`src/rtl/mult_ctrl_pkg.sv`:
```
// Shared definitions for the shift-add multiplier controller: controller state
// encoding and the default iteration counter width.
package mult_ctrl_pkg;

  typedef enum logic [1:0] {
    IDLE = 2'd0,
    RUN  = 2'd1,
    DONE = 2'd2
  } ctrl_state_e;

  localparam int MULT_CNT_W = 3;

endpackage

```
`src/rtl/seq_step_counter.sv`:
```
// Step counter that sequences multiplier iterations: runs limit+1 steps per
// operation, up or down, with stall, abort and a one-cycle done pulse.
module seq_step_counter
  import mult_ctrl_pkg::*;
#(
  parameter int CNT_W = MULT_CNT_W,
  parameter bit DOWN  = 1'b0
) (
  input  logic             i_clk,
  input  logic             i_rst_n,
  input  logic             i_start,
  input  logic [CNT_W-1:0] i_limit,
  input  logic             i_hold,
  input  logic             i_abort,
  output logic [CNT_W-1:0] o_cnt,
  output logic             o_busy,
  output logic             o_last,
  output logic             o_done
);

  ctrl_state_e      state_q, state_d;
  logic [CNT_W-1:0] cnt_q, cnt_d;
  logic [CNT_W-1:0] lim_q, lim_d;
  logic [CNT_W-1:0] end_val;
  logic [CNT_W-1:0] load_val;

  assign end_val  = DOWN ? '0 : lim_q;
  assign load_val = DOWN ? i_limit : '0;

  always_comb begin
    state_d = state_q;
    cnt_d   = cnt_q;
    lim_d   = lim_q;
    case (state_q)
      IDLE: begin
        cnt_d = '0;
        if (i_start) begin
          lim_d   = i_limit;
          cnt_d   = load_val;
          state_d = RUN;
        end
      end
      RUN: begin
        // The exit test precedes the step, so the count never wraps.
        if (i_abort) begin
          cnt_d   = '0;
          state_d = IDLE;
        end else if (!i_hold) begin
          if (cnt_q == end_val) begin
            state_d = DONE;
          end else if (DOWN) begin
            cnt_d = cnt_q - CNT_W'(1);
          end else begin
            cnt_d = cnt_q + CNT_W'(1);
          end
        end
      end
      DONE: begin
        if (i_start) begin
          lim_d   = i_limit;
          cnt_d   = load_val;
          state_d = RUN;
        end else begin
          cnt_d   = '0;
          state_d = IDLE;
        end
      end
      default: begin
        cnt_d   = '0;
        state_d = IDLE;
      end
    endcase
  end

  always_ff @(posedge i_clk or negedge i_rst_n) begin
    if (!i_rst_n) begin
      state_q <= IDLE;
      cnt_q   <= '0;
      lim_q   <= '0;
    end else begin
      state_q <= state_d;
      cnt_q   <= cnt_d;
      lim_q   <= lim_d;
    end
  end

  assign o_cnt  = cnt_q;
  assign o_busy = (state_q == RUN);
  assign o_done = (state_q == DONE);
  assign o_last = (state_q == RUN) && (cnt_q == end_val);

endmodule
```
`config.mk`:
```
export PLATFORM = asap7
export DESIGN_NAME = seq_step_counter
export DESIGN_NICKNAME = d
export VERILOG_FILES = /design/src/rtl/mult_ctrl_pkg.sv /design/src/rtl/seq_step_counter.sv
export SDC_FILE = /design/constraint.sdc
export NUM_CORES = 1
export LEC_CHECK = 0
export ABC_AREA = 1
export BUFFER_PORTS_ARGS = -buffer_cell BUFx3_ASAP7_75t_R
export CORE_AREA = 1 1 5.1 5.3
export CORNER = TC
export CTS_BUF_LIST = BUFx16f_ASAP7_75t_R
export DETAILED_ROUTE_END_ITERATION = 8
export DIE_AREA = 0 0 6.1 6.3
export PLACE_DENSITY = 0.79
export SKIP_CTS_REPAIR_TIMING = 1
export SLEW_MARGIN = 0
export SYNTH_ARGS = -nofsm -noshare
export SYNTH_HDL_FRONTEND = slang
export SYNTH_SLANG_ARGS = --single-unit
export TNS_END_PERCENT = 1
```
`constraint.sdc`:
```
# times in ps, capacitances in fF
create_clock -name i_clk -period 232 [get_ports i_clk]
set_input_delay 23.2 -clock i_clk [delete_from_list [all_inputs] [get_ports i_clk]]
set_output_delay 23.2 -clock i_clk [all_outputs]
set_load 0.5 [all_outputs]
```
# Word-level counts from Yosys, hierarchy flattened
# Cells that the tools add are included.
dict set report classes {
  n_addsub 1
  n_eq_ne 7
  mux 10
  reduce_logical 6
}
# cell n
set ops {}
lappend ops {{2-to-1 mux 3 bit} 4}
lappend ops {{2-to-1 mux 2 bit} 4}
lappend ops {{!= test 3 bit (second input constant)} 2}
lappend ops {{case mux 2 bit (3 select lines)} 1}
lappend ops {{AND reduction 2 bit} 2}
lappend ops {{adder 3 x 1 -> 3 bit (second input constant)} 1}
lappend ops {{equality test 3 bit} 1}
lappend ops {{!= test 3 x 2 -> 1 bit (second input constant)} 1}
lappend ops {{AND reduction 3 bit} 1}
lappend ops {{equality test 2 x 1 -> 1 bit (second input constant)} 1}
lappend ops {{equality test 2 bit (second input constant)} 1}
lappend ops {{logical NOT 2 bit} 1}
lappend ops {{!= test 2 bit (second input constant)} 1}
lappend ops {{OR reduction 2 bit} 1}
lappend ops {{logical AND 1 bit} 1}
lappend ops {{2-to-1 mux 1 bit} 1}
dict set report totals {
  ff_bits 8
  in_bits 8
  output_inout_bits 6
}

# Depth between registers and ports, before layout
# Gate-level depths: netlist of the first run.
dict set report depth {
  word_depth 5
  mapped_depth 6
  ltp_nobuf 6
}

# Worst setup path after synthesis of the first run
# Ideal clock, no wire load.
dict set report synth_path {
  path_kind {register -> register}
  start {register cnt_q[0] (netlist: o_cnt[0])}
  end {register state_q[0]}
  setup_time_ps 27.7
  arrival_time_ps 171.1
  setup_slack_ps 33.3
  stages_incl_launch_ff 5
  n_path_buf 0
  cell_sequence {DFFASRHQNx1 -> XNOR2x2 -> NAND3x2 -> AOI21x1 -> OAI21x1}
}
dict set report synth_between {
  elab_chain_cells 3
}
# element line_no
set synth_lines {}
lappend synth_lines {{from (decl)} seq_step_counter.sv:22} ;# logic [CNT_W-1:0] cnt_q, cnt_d;
lappend synth_lines {{from (signal assigned)} seq_step_counter.sv:82} ;# cnt_q <= cnt_d;
lappend synth_lines {{equality test 3 bit} seq_step_counter.sv:49} ;# if (cnt_q == end_val) begin
lappend synth_lines {{!= test 3 x 2 -> 1 bit (no source line)} -}
lappend synth_lines {{AND reduction 3 bit (no source line)} -}
lappend synth_lines {{to (signal assigned)} seq_step_counter.sv:81} ;# state_q <= state_d;
lappend synth_lines {{to (decl)} seq_step_counter.sv:21} ;# ctrl_state_e state_q, state_d;
# Every way passes these cells.
# A chain may end at the register's enable or synchronous reset.

# Worst setup path after layout of the first run
dict set report layout_path {
  start {register cnt_q[2] (netlist: o_cnt[2])}
  end {output o_last}
}
dict set report layout_between {
  elab_chain_cells 2
}
# element line_no
set layout_lines {}
lappend layout_lines {{equality test 3 bit} seq_step_counter.sv:90} ;# assign o_last = (state_q == RUN) && (cnt_q == end_val);
lappend layout_lines {{logical AND 1 bit} seq_step_counter.sv:90}
lappend layout_lines {{to (decl)} seq_step_counter.sv:17} ;# output logic o_last,
# Every way passes these cells.

==> results of run 1 <==
## cell type report
type | count | share of cell area [%]
clock buffer | 3 | 8.07
inverter | 9 | 3.55
multi-input combinational | 39 | 39.6
sequential | 8 | 25.4
tap | 30 | 7.33
tie | 8 | 2.93
timing repair buffer | 18 | 13.1
## through the flow
step | setup WS [ps] | hold slack (ps) | power, W
after detailed placement | 24.1 | 19.5 | 0.000211
after global placement | 26.8 | 19.6 | 0.000209
final | 5.50 | -0.221 | 0.000330
after global routing | 0.342 | 1.34 | 0.000342
after floorplan | 33.3 | 2.04 | 0.000185
after CTS | 2.05 | -16.5 | 0.000324
## synthesized netlist by cell type (2+ instances only)
cell type / number
AND2x2: 3
AO21x1: 4
AOI21x1: 4
DFFASRHQNx1: 8
INVx1: 7
INVx2: 2
NOR2x1: 8
NOR2x2: 2
OAI21x1: 3
XNOR2x2: 3
XOR2x2: 4
## cells by family after synthesis
kind of cell / after synthesis / synth area share, %
XOR/XNOR: 7 / 13.7
AND/OR/NAND/NOR: 20 / 28.4
AO/OA/AOI/OAI: 12 / 15.4
other: 1 / 0.532
buffers and inverters: 9 / 5.14
flip-flops: 8 / 36.9
## state kept, by name, indices dropped and copies added (netlist names)
register and count:
state_q 2, o_cnt 3, end_val 3
## per-layer routing
metal | wire length, um | vias to the layer above | GRT usage (%) | share of wire [%]
M1 | - | 224 | - | -
M2 | 49 | 292 | 8.73 | 32
M3 | 81 | 23 | 11.5 | 53
M4 | 15 | 11 | 3.33 | 9.9
M5 | 7 | 0 | 2.18 | 4.6
M6 | 0 | 0 | 0 | 0
M7 | 0 | - | 0 | 0
## layout by cell type (no fill, tap or decap), drive strengths merged
cell type  instances
BUF               21
DFFASRHQN          8
AO21               5
AND3               1
NOR2              10
OAI21              3
NOR3               1
NAND3              2
XOR2               4
NAND2              2
TIEHI              8
AOI21              4
INV                9
AND2               4
XNOR2              3
## power by group
group	switching (W)	total, W	internal [W]
clock	0.0000217	0.000111	0.0000890
sequential	0.0000160	0.0000689	0.0000529
combinational	0.0000751	0.000151	0.0000756
total	0.000113	0.000330	0.000218
## path summary, 6_finish.rpt
kind                                        start                      to  cells past startpoint
setup / recovery             o_cnt[2]$_DFFE_PN0P_                  o_last                      4
hold / removal                            i_rst_n  state_q[1]$_DFFE_PN0P_                      2
setup reg to reg           state_q[0]$_DFFE_PN0P_  state_q[1]$_DFFE_PN0P_                      5
hold reg to reg            state_q[0]$_DFFE_PN0P_  state_q[0]$_DFFE_PN0P_                      1
max in group asynchronous                 i_rst_n    o_cnt[1]$_DFFE_PN0P_                      2
min in group i_clk                     i_limit[0]  end_val[0]$_DFFE_PN0P_                      2
==> out/metrics.yaml, run 1 <==
clocking:
  cts_sinks: 8
  clk_pin_slew_ps: 7
  cts_tree: "done"
  clockBufferDepth: 2
  cts_htree_levels: 1
  clk_latency_ps: 34
  root_buffer: "BUFx16f"
  numCtsBuffers: 3
timing:
  tightest_slew_ps: 66.4
  setup_viol: 0
  finalHoldViolCount: 3
  period_share_pct: 97.6
  relSlewSlack_pct: 79.3
  hold_slack_ps: -0.221
  rsz0062_at_grt: "false"
  final-max-slew-violation-count: 0
  max_freq_mhz: 4410
  tns_ps: 0
  skew_ps: 0.896
  fin_crit_ps: 227
power_and_ir_drop:
  p_per_area_nw_per_um2: 27700
  power.leakage_nw: 9.33
  peakVddDrop_mv: 7.07
logic_synthesis:
  yosysSeqAreaShare_pct: 36.9
  synthesis.area_um2: 8.22
  async_reset_ff_share_pct: 100
  syn_inst: 57
  yosys_warnings: 1
  ys_types: 20
  synth_top_cell_by_area: "DFFASRHQNx1"
  ys_ff_latch: 8
  synthTopCellsByArea: "DFFASRHQNx1, NOR2x1, XOR2x2"
  synth_top_flop_cell: "DFFASRHQNx1"
  avgSynthCellArea_um2: 0.144
  synth_top_area_share_pct: 36.9
finish:
  fin_util_pct: 72.7
  num-nets-final: 95
  finalNonFillerCells: 115
  register_area_um2: 3.03
  fillCellCount: 89
  multi_input_area_um2: 4.72
  drive_above_1_share_pct: 45.9
  area_growth_pct: 45.0
  fin_area_um2: 11.9
  antenna_cells: 0
worst_setup_path:
  startpoint_type: "flop"
  crit_required_ps: 209
  r2r_slack_ps: 23
  worstPathArrival_ps: 203
  crit_fanout: 3
  cp_num_buf_inv: 1
  worstSetupPathType: "reg2out"
  crit_slowest_cell: "DFFASRHQNx1"
  slowest_delay_ps: 69
  crit_chain: "XOR2x2 > NOR2x1 > AND3x1 > BUFx3"
  setup.worst_path.end_class: "primary output"
  cpLargestDelayFamily: "flip-flops"
global_routing:
  grt_max_degree: 9
  gr-total-overflow: 0
  grt_pass1_wl_um: 250
  grt_pass1_vias: 605
  grt_usage_pct: 5.29
place:
  place_congestion: 0.462
  dp.cells: 108
  place_area_um2: 10.6
  portBuffers: 13
  hpwlAfterDp_um: 112
die:
  dieArea_um2: 38.4
  initial_core_util_pct: 50.1
  die_y_um: 6.30
  io_pins: 14
  core-area_um2: 16.4
  placementRows: 15
  die_x_um: 6.10
route:
  routed_wl_um: 152
  vias_per_cell: 4.78
  drt-pass1-iter-count: 2
  wire_per_inst_um: 1.32
  vias: 550
  ant_nets: 0
  first_iter_violations: 5
  drc: 0
run:
  drv_cap: 0
outcome:
  violations: "hold timing"
  status: "finished with violations"
hold_path:
  hold_path.class: "in2async"
Power figures use the tool's default switching activity.
==> run 2, diff against run 1 <==
--- a/config.mk
+++ b/config.mk
@@ -5,14 +5,13 @@
 export SDC_FILE = /design/constraint.sdc
 export NUM_CORES = 1
 export LEC_CHECK = 0
-export ABC_AREA = 1
 export BUFFER_PORTS_ARGS = -buffer_cell BUFx3_ASAP7_75t_R
 export CORE_AREA = 1 1 5.1 5.3
 export CORNER = TC
 export CTS_BUF_LIST = BUFx16f_ASAP7_75t_R
 export DETAILED_ROUTE_END_ITERATION = 8
 export DIE_AREA = 0 0 6.1 6.3
-export PLACE_DENSITY = 0.79
+export PLACE_DENSITY = 0.69
 export SKIP_CTS_REPAIR_TIMING = 1
 export SLEW_MARGIN = 0
 export SYNTH_ARGS = -nofsm -noshare
==> constraint.sdc (replaced) <==
# times in ps, capacitances in fF
create_clock -name i_clk -period 240 [get_ports i_clk]
set_input_delay 24 -clock i_clk [delete_from_list [all_inputs] [get_ports i_clk]]
set_output_delay 24 -clock i_clk [all_outputs]
set_load 0.5 [all_outputs]
==> run 2 against run 1 <==
  * The flow still finishes with violations (hold timing)
  * Wire length down 14%
  * Count of clock-buffer cells in the layout unchanged
  * Via count down 8.7%
  * Final cell count down 9.6%
  * Worst hold slack worse by 0.89 ps
==> out/metrics.yaml, run 2 <==
global_routing:
  grt_max_degree: 9  # unchanged
  grt_pass1_wl_um: 205  # -18%
  grt_pass1_vias: 480  # -21%
  grt_usage_pct: 4.53  # -0.75 points
  gr-total-overflow: 0  # unchanged
route:
  first_iter_violations: 3  # -2
  vias: 502  # -8.7%
  vias_per_cell: 4.83  # +0.93%
  drt-pass1-iter-count: 2  # unchanged
  wire_per_inst_um: 1.26  # -4.7%
  drc: 0  # unchanged
  routed_wl_um: 131  # -14%
  ant_nets: 0  # unchanged
clocking:
  cts_tree: "done"
  cts_sinks: 8  # unchanged
  clockBufferDepth: 2  # unchanged
  clk_latency_ps: 34  # about the same
  root_buffer: "BUFx16f"
  clk_pin_slew_ps: 7  # about the same
  cts_htree_levels: 1  # unchanged
  numCtsBuffers: 3  # unchanged
die:
  io_pins: 14  # unchanged
  die_x_um: 6.10  # unchanged
  initial_core_util_pct: 40.6  # -9.5 points
  placementRows: 15  # unchanged
  die_y_um: 6.30  # unchanged
  core-area_um2: 16.4  # unchanged
  dieArea_um2: 38.4  # unchanged
worst_setup_path:
  r2r_slack_ps: 25  # +2 ps
  worstSetupPathType: "reg2out"
  rr_worst_depth: 5  # unchanged
  setup.worst_path.end_class: "primary output"
  r2r_end: "o_cnt[0]$_DFFE_PN0P_"
  r2r_start: "end_val[1]$_DFFE_PN0P_"
  endpoint: "o_last"
  crit_fanout: 7  # +4
  crit_start: "end_val[1]$_DFFE_PN0P_"
  worstPathArrival_ps: 206  # +3 ps
  crit_required_ps: 216  # +7 ps
  startpoint_type: "flop"
finish:
  num-nets-final: 84  # -12%
  fillCellCount: 97  # +9.0%
  fin_area_um2: 10.3  # -13%
  antenna_cells: 0  # unchanged
  drive_above_1_share_pct: 44.6  # -1.3 points
  fin_util_pct: 63.0  # -9.7 points
  final_cell_mix: "BUFx3, DFFASRHQNx1, TIEHIx1"
  final_common_cell: "BUFx3"
  area_growth_pct: 55.1
timing:
  period_share_pct: 96.0
  setup_viol: 0  # unchanged
  max_freq_mhz: 4340
  relSlewSlack_pct: 81.4  # +2.1 points
  fin_crit_ps: 230
  hold_slack_ps: -1.11  # -0.886 ps
  final-max-slew-violation-count: 0  # unchanged
  tightest_slew_ps: 59.6  # -6.79 ps
  skew_ps: 0.875  # -0.0210 ps
  rsz0062_at_grt: "false"
  finalHoldViolCount: 8  # +5
outcome:
  violations: "hold timing"
  status: "finished with violations"
logic_synthesis:
  synth_top_area_share_pct: 45.5  # +8.6 points
  synthesis.area_um2: 6.66  # -19%
  synth_top_flop_cell: "DFFASRHQNx1"
  yosys_warnings: 1  # unchanged
  yosysSeqAreaShare_pct: 45.5  # +8.6 points
  synth_most_common_cell: "DFFASRHQNx1"
  async_reset_ff_share_pct: 100  # unchanged
  avgSynthCellArea_um2: 0.142  # -1.7%
  ys_types: 19  # -5.0%
  syn_inst: 47  # -18%
  synthTopCellsByCount: "DFFASRHQNx1, INVx1, NAND2x1"
  ys_ff_latch: 8  # unchanged
  synth_top_cell_by_area: "DFFASRHQNx1"
  synthTopCellsByArea: "DFFASRHQNx1, NAND2x1, AND2x2"
place:
  portBuffers: 13  # unchanged
  hpwlAfterDp_um: 97.6  # -13%
  place_congestion: 0.462  # about the same
  place_area_um2: 9.10  # -14%
power_and_ir_drop:
  p_per_area_nw_per_um2: 17900  # -35%
  peakVddDrop_mv: 5.37  # -24%
  power.leakage_nw: 8.87  # -5.0%
hold_path:
  hold_path.class: "in2async"
run:
  drv_cap: 0  # unchanged
run 2: cell count changes in the layout (fill, tap and decap cells not counted), moves of 2 or more:
cell     previous run  this run
INVx2               2         0
NAND2x1             1         5
XNOR2x1             0         2
XNOR2x2             3         1
XOR2x2              4         0
NOR2x1              8         0
AOI21x1             4         0
AND3x1              1         3
OR3x1               0         2
OA21x2              0         3
NOR2x2              2         0
AO21x1              4         1
run 2: how the worst min path moves through the flow:
stage / end / cells after the start
2_1_floorplan: end_val[0]$_DFFE_PN0P_ / 0
3_3_place_gp: o_cnt[0]$_DFFE_PN0P_ / 1
3_5_place_dp: o_cnt[0]$_DFFE_PN0P_ / 1
4_1_cts: o_cnt[2]$_DFFE_PN0P_ / 1
5_1_grt: o_cnt[0]$_DFFE_PN0P_ / 2
6_report: o_cnt[0]$_DFFE_PN0P_ / 2
run 2: critical path: stages, from the launching register on:
cell	delay (ps)
DFFASRHQNx1	61
XNOR2x2	41
AND3x4	31
AND2x2	22
BUFx3	16
run 2: final cells by class:
cell class,count,area [um2],area share (%)
timing repair buffer,18,1.56,15.1
inverter,7,0.306,2.96
clock buffer,3,0.962,9.31
tie,8,0.350,3.39
multi-input combinational,30,3.25,31.5
sequential,8,3.03,29.3
tap,30,0.875,8.46
run 2: per-layer routing:
| metal | part of all wire [%] | vias to the layer above | wire length, um | GRT usage [%] |
|---|---|---|---|---|
| M1 | - | 194 | - | - |
| M2 | 32 | 264 | 42 | 9.04 |
| M3 | 49 | 32 | 64 | 7.97 |
| M4 | 13 | 12 | 17 | 2.87 |
| M5 | 5.3 | 0 | 7 | 2.72 |
| M6 | 0 | 0 | 0 | 0 |
| M7 | 0 | - | 0 | 0 |
run 2: power by group:
part | leakage (nW) | total (W) | internal, W | switching (W)
Sequential | 1.31 | 0.0000425 | 0.0000368 | 0.00000565
Clock | 1.53 | 0.000107 | 0.0000860 | 0.0000209
Combinational | 6.02 | 0.0000356 | 0.0000203 | 0.0000153
run 2: through the flow:
stage	total power [W]	hold WS (ps)	setup WS (ps)	setup TNS (ps)	instances
5_1_grt	0.000190	0.707	6.62	0	104
6_report	0.000185	-1.11	9.59	0	104
3_3_place_gp	0.0000757	20.1	17.7	0	99
4_1_cts	0.000183	-15.7	-13.3	-13.3	102
3_5_place_dp	0.0000761	20.3	14.1	0	99
2_1_floorplan	0.0000673	2.84	20.8	0	54
run 2: cells by family after synthesis:
kind of cell    share of synthesized area [%]
xor+xnor                                 7.66
simple gates                             28.2
compound gates                           11.2
other cells                             0.656
buf+inv                                  6.78
flops                                    45.5
==> run 3, diff against run 2 <==
==> constraint.sdc (replaced) <==
# times in ps, capacitances in fF
create_clock -name i_clk -period 214 [get_ports i_clk]
set_input_delay 21.4 -clock i_clk [delete_from_list [all_inputs] [get_ports i_clk]]
set_output_delay 21.4 -clock i_clk [all_outputs]
set_load 0.5 [all_outputs]
==> run 3 against run 2 <==
  * The run ends with setup timing unresolved
  * Sequential power grew 11%
  * Wire length shrank 3.1%
  * Flip-flop and latch count is the same
  * Sequential share of layout area shrank 1.5 points
  * Combinational power grew 35%
  * Critical path depth is the same
  * First-iteration DRC count is the same
  * Via count shrank 1.2%
  * Worst hold slack gained 11 ps
  * Setup slack lost 19 ps
  * Power grew 16%
==> out/metrics.yaml, run 3 (synthesis gave the netlist of run 2 again) <==
power_and_ir_drop:
  pwr-share-clk_pct: 55.8  # -2.0 points
  intPower_w: 0.000167  # +17%
  peakVddDrop_mv: 6.73  # +25%
  seqPwrFrac_pct: 21.9  # -1.0 points
  pwr-share-comb_pct: 22.3  # +3.0 points
  power.leakage_nw: 9.76  # +10%
  swShare_pct: 22.5  # -0.11 points
  power_w: 0.000215  # +16%
  p_per_area_nw_per_um2: 19800  # +11%
  net-switching-power_w: 0.0000484  # +16%
run:
  drv_cap: 0  # unchanged
route:
  drt-pass1-iter-count: 2  # unchanged
  topRoutingLayerUsed: "M5"
  wl_m2_um: 47  # +12%
  wl_m3_um: 56  # -13%
  first_iter_violations: 3  # unchanged
  vias: 496  # -1.2%
  vias_per_cell: 4.55  # -5.7%
  routed_wl_um: 127  # -3.1%
  ant_nets: 0  # unchanged
  wire_per_inst_um: 1.17  # -7.5%
  wl_m4_um: 13  # -24%
  drc: 0  # unchanged
clocking:
  cts_sinks: 8  # unchanged
  clockBufferDepth: 2  # unchanged
  numCtsBuffers: 3  # unchanged
  clk_pin_slew_ps: 7  # about the same
  cts_tree: "done"
  cts_htree_levels: 1  # unchanged
  root_buffer: "BUFx16f"
  clk_latency_ps: 34  # about the same
outcome:
  violations: "setup timing"
  status: "finished with violations"
timing:
  fin_ws_ps: -9.24  # -18.8 ps
  max_freq_mhz: 4480
  period_share_pct: 104
  fin_crit_ps: 223
  tightest_slew_ps: 57.9  # -1.68 ps
  hold_slack_ps: 9.63  # +10.7 ps
  setup_viol: 1  # +1
  skew_ps: 0.994  # +0.119 ps
  finalHoldViolCount: 0  # -8
  rsz0062_at_grt: "true"
  relSlewSlack_pct: 81.9  # +0.53 points
  final-max-slew-violation-count: 0  # unchanged
worst_setup_path:
  r2r_start: "o_cnt[1]$_DFFE_PN0P_"
  crit_fanout: 7  # unchanged
  crit_required_ps: 193  # -23 ps
  rr_worst_depth: 5  # unchanged
  r2r_end: "o_cnt[0]$_DFFE_PN0P_"
  worstPathArrival_ps: 202  # -5 ps
  crit_start: "o_cnt[1]$_DFFE_PN0P_"
  r2r_slack_ps: 3  # -22 ps
  endpoint: "o_last"
  worstSetupPathType: "reg2out"
  startpoint_type: "flop"
  setup.worst_path.end_class: "primary output"
die:
  io_pins: 14  # unchanged
  die_y_um: 6.30  # unchanged
  die_x_um: 6.10  # unchanged
  initial_core_util_pct: 40.6  # unchanged
  core-area_um2: 16.4  # unchanged
  dieArea_um2: 38.4  # unchanged
  placementRows: 15  # unchanged
finish:
  area_growth_pct: 63.2
  drive_above_1_share_pct: 48.1  # +3.5 points
  num-nets-final: 89  # +6.0%
  final_cell_mix: "BUFx3, DFFASRHQNx1, TIEHIx1"
  antenna_cells: 0  # unchanged
  fillCellCount: 89  # -8.2%
  final_common_cell: "BUFx3"
place:
  pre_cts_ws_ps: -4.72  # -18.9 ps
  hpwlAfterDp_um: 94.9  # -2.8%
  place_congestion: 0.493  # +6.6%
  portBuffers: 13  # unchanged
global_routing:
  grt_pass1_wl_um: 194  # -5.4%
  gr-total-overflow: 0  # unchanged
  grt_max_degree: 9  # unchanged
  grt_usage_pct: 4.36  # -0.17 points
  grt_pass1_vias: 468  # -2.5%
hold_path:
  hold_path.class: "in2reg"
run 3: cell types whose count changed in the layout (fill, tap and decap cells not counted):
cell / change
AND2x4: +1
BUFx2: +1
BUFx3: +3
AND2x2: -1
BUFx6f: +1
run 3: per-layer routing:
metal / vias to the layer above / track usage, %
M6: 0 / 0
M7: - / 0
M4: 11 / 3.21
M5: 0 / 3.81
M1: 203 / -
M2: 256 / 8.84
M3: 26 / 6.35
run 3: power groups by stage:
stage / combinational, W / clock (W) / sequential (W)
floorplan: 0.0000275 / 0 / 0.0000479
global placement: 0.0000439 / 0 / 0.0000474
detailed placement: 0.0000436 / 0 / 0.0000476
CTS: 0.0000439 / 0.000121 / 0.0000472
global route: 0.0000501 / 0.000124 / 0.0000476
finish: 0.0000481 / 0.000120 / 0.0000471
run 3: per-stage QoR:
stage | TNS, ps | instance area (um2) | instances | utilization [%]
floorplan | -1.69 | 6.97 | 54 | -
global placement | -1.74 | 9.45 | 103 | 57.6
detailed placement | -4.72 | 9.45 | 103 | 57.6
CTS | -34.0 | 10.4 | 106 | 63.5
global route | -14.2 | 10.9 | 109 | 66.3
finish | -9.24 | 10.9 | 109 | 66.3
run 3: how the worst min path moves through the flow:
stage                 start                     end  slack [ps]  cells past startpoint
floorplan           i_rst_n  end_val[0]$_DFFE_PN0P_         0.2                      0
global placement    i_rst_n    o_cnt[0]$_DFFE_PN0P_          18                      1
detailed placement  i_rst_n    o_cnt[0]$_DFFE_PN0P_          18                      1
CTS                 i_rst_n    o_cnt[0]$_DFFE_PN0P_         -18                      1
global route        i_start  state_q[0]$_DFFE_PN0P_           9                      2
finish              i_start  state_q[0]$_DFFE_PN0P_          10                      2
run 3: cell type report:
class                   instances  area [um2]  area share [%]
clock buffers                   3       0.962            8.85
inverters                       7       0.306            2.82
multi-input cells              30        3.31            30.4
flip-flops and latches          8        3.03            27.9
well taps                      30       0.875            8.04
tie cells                       8       0.350            3.22
repair buffers                 23        2.04            18.8
run 3: critical path, cell delays in order, from the launching register on:
cell,delay [ps]
DFFASRHQNx1,59
XNOR2x2,40
AND3x4,32
AND2x4,21
BUFx6f,15
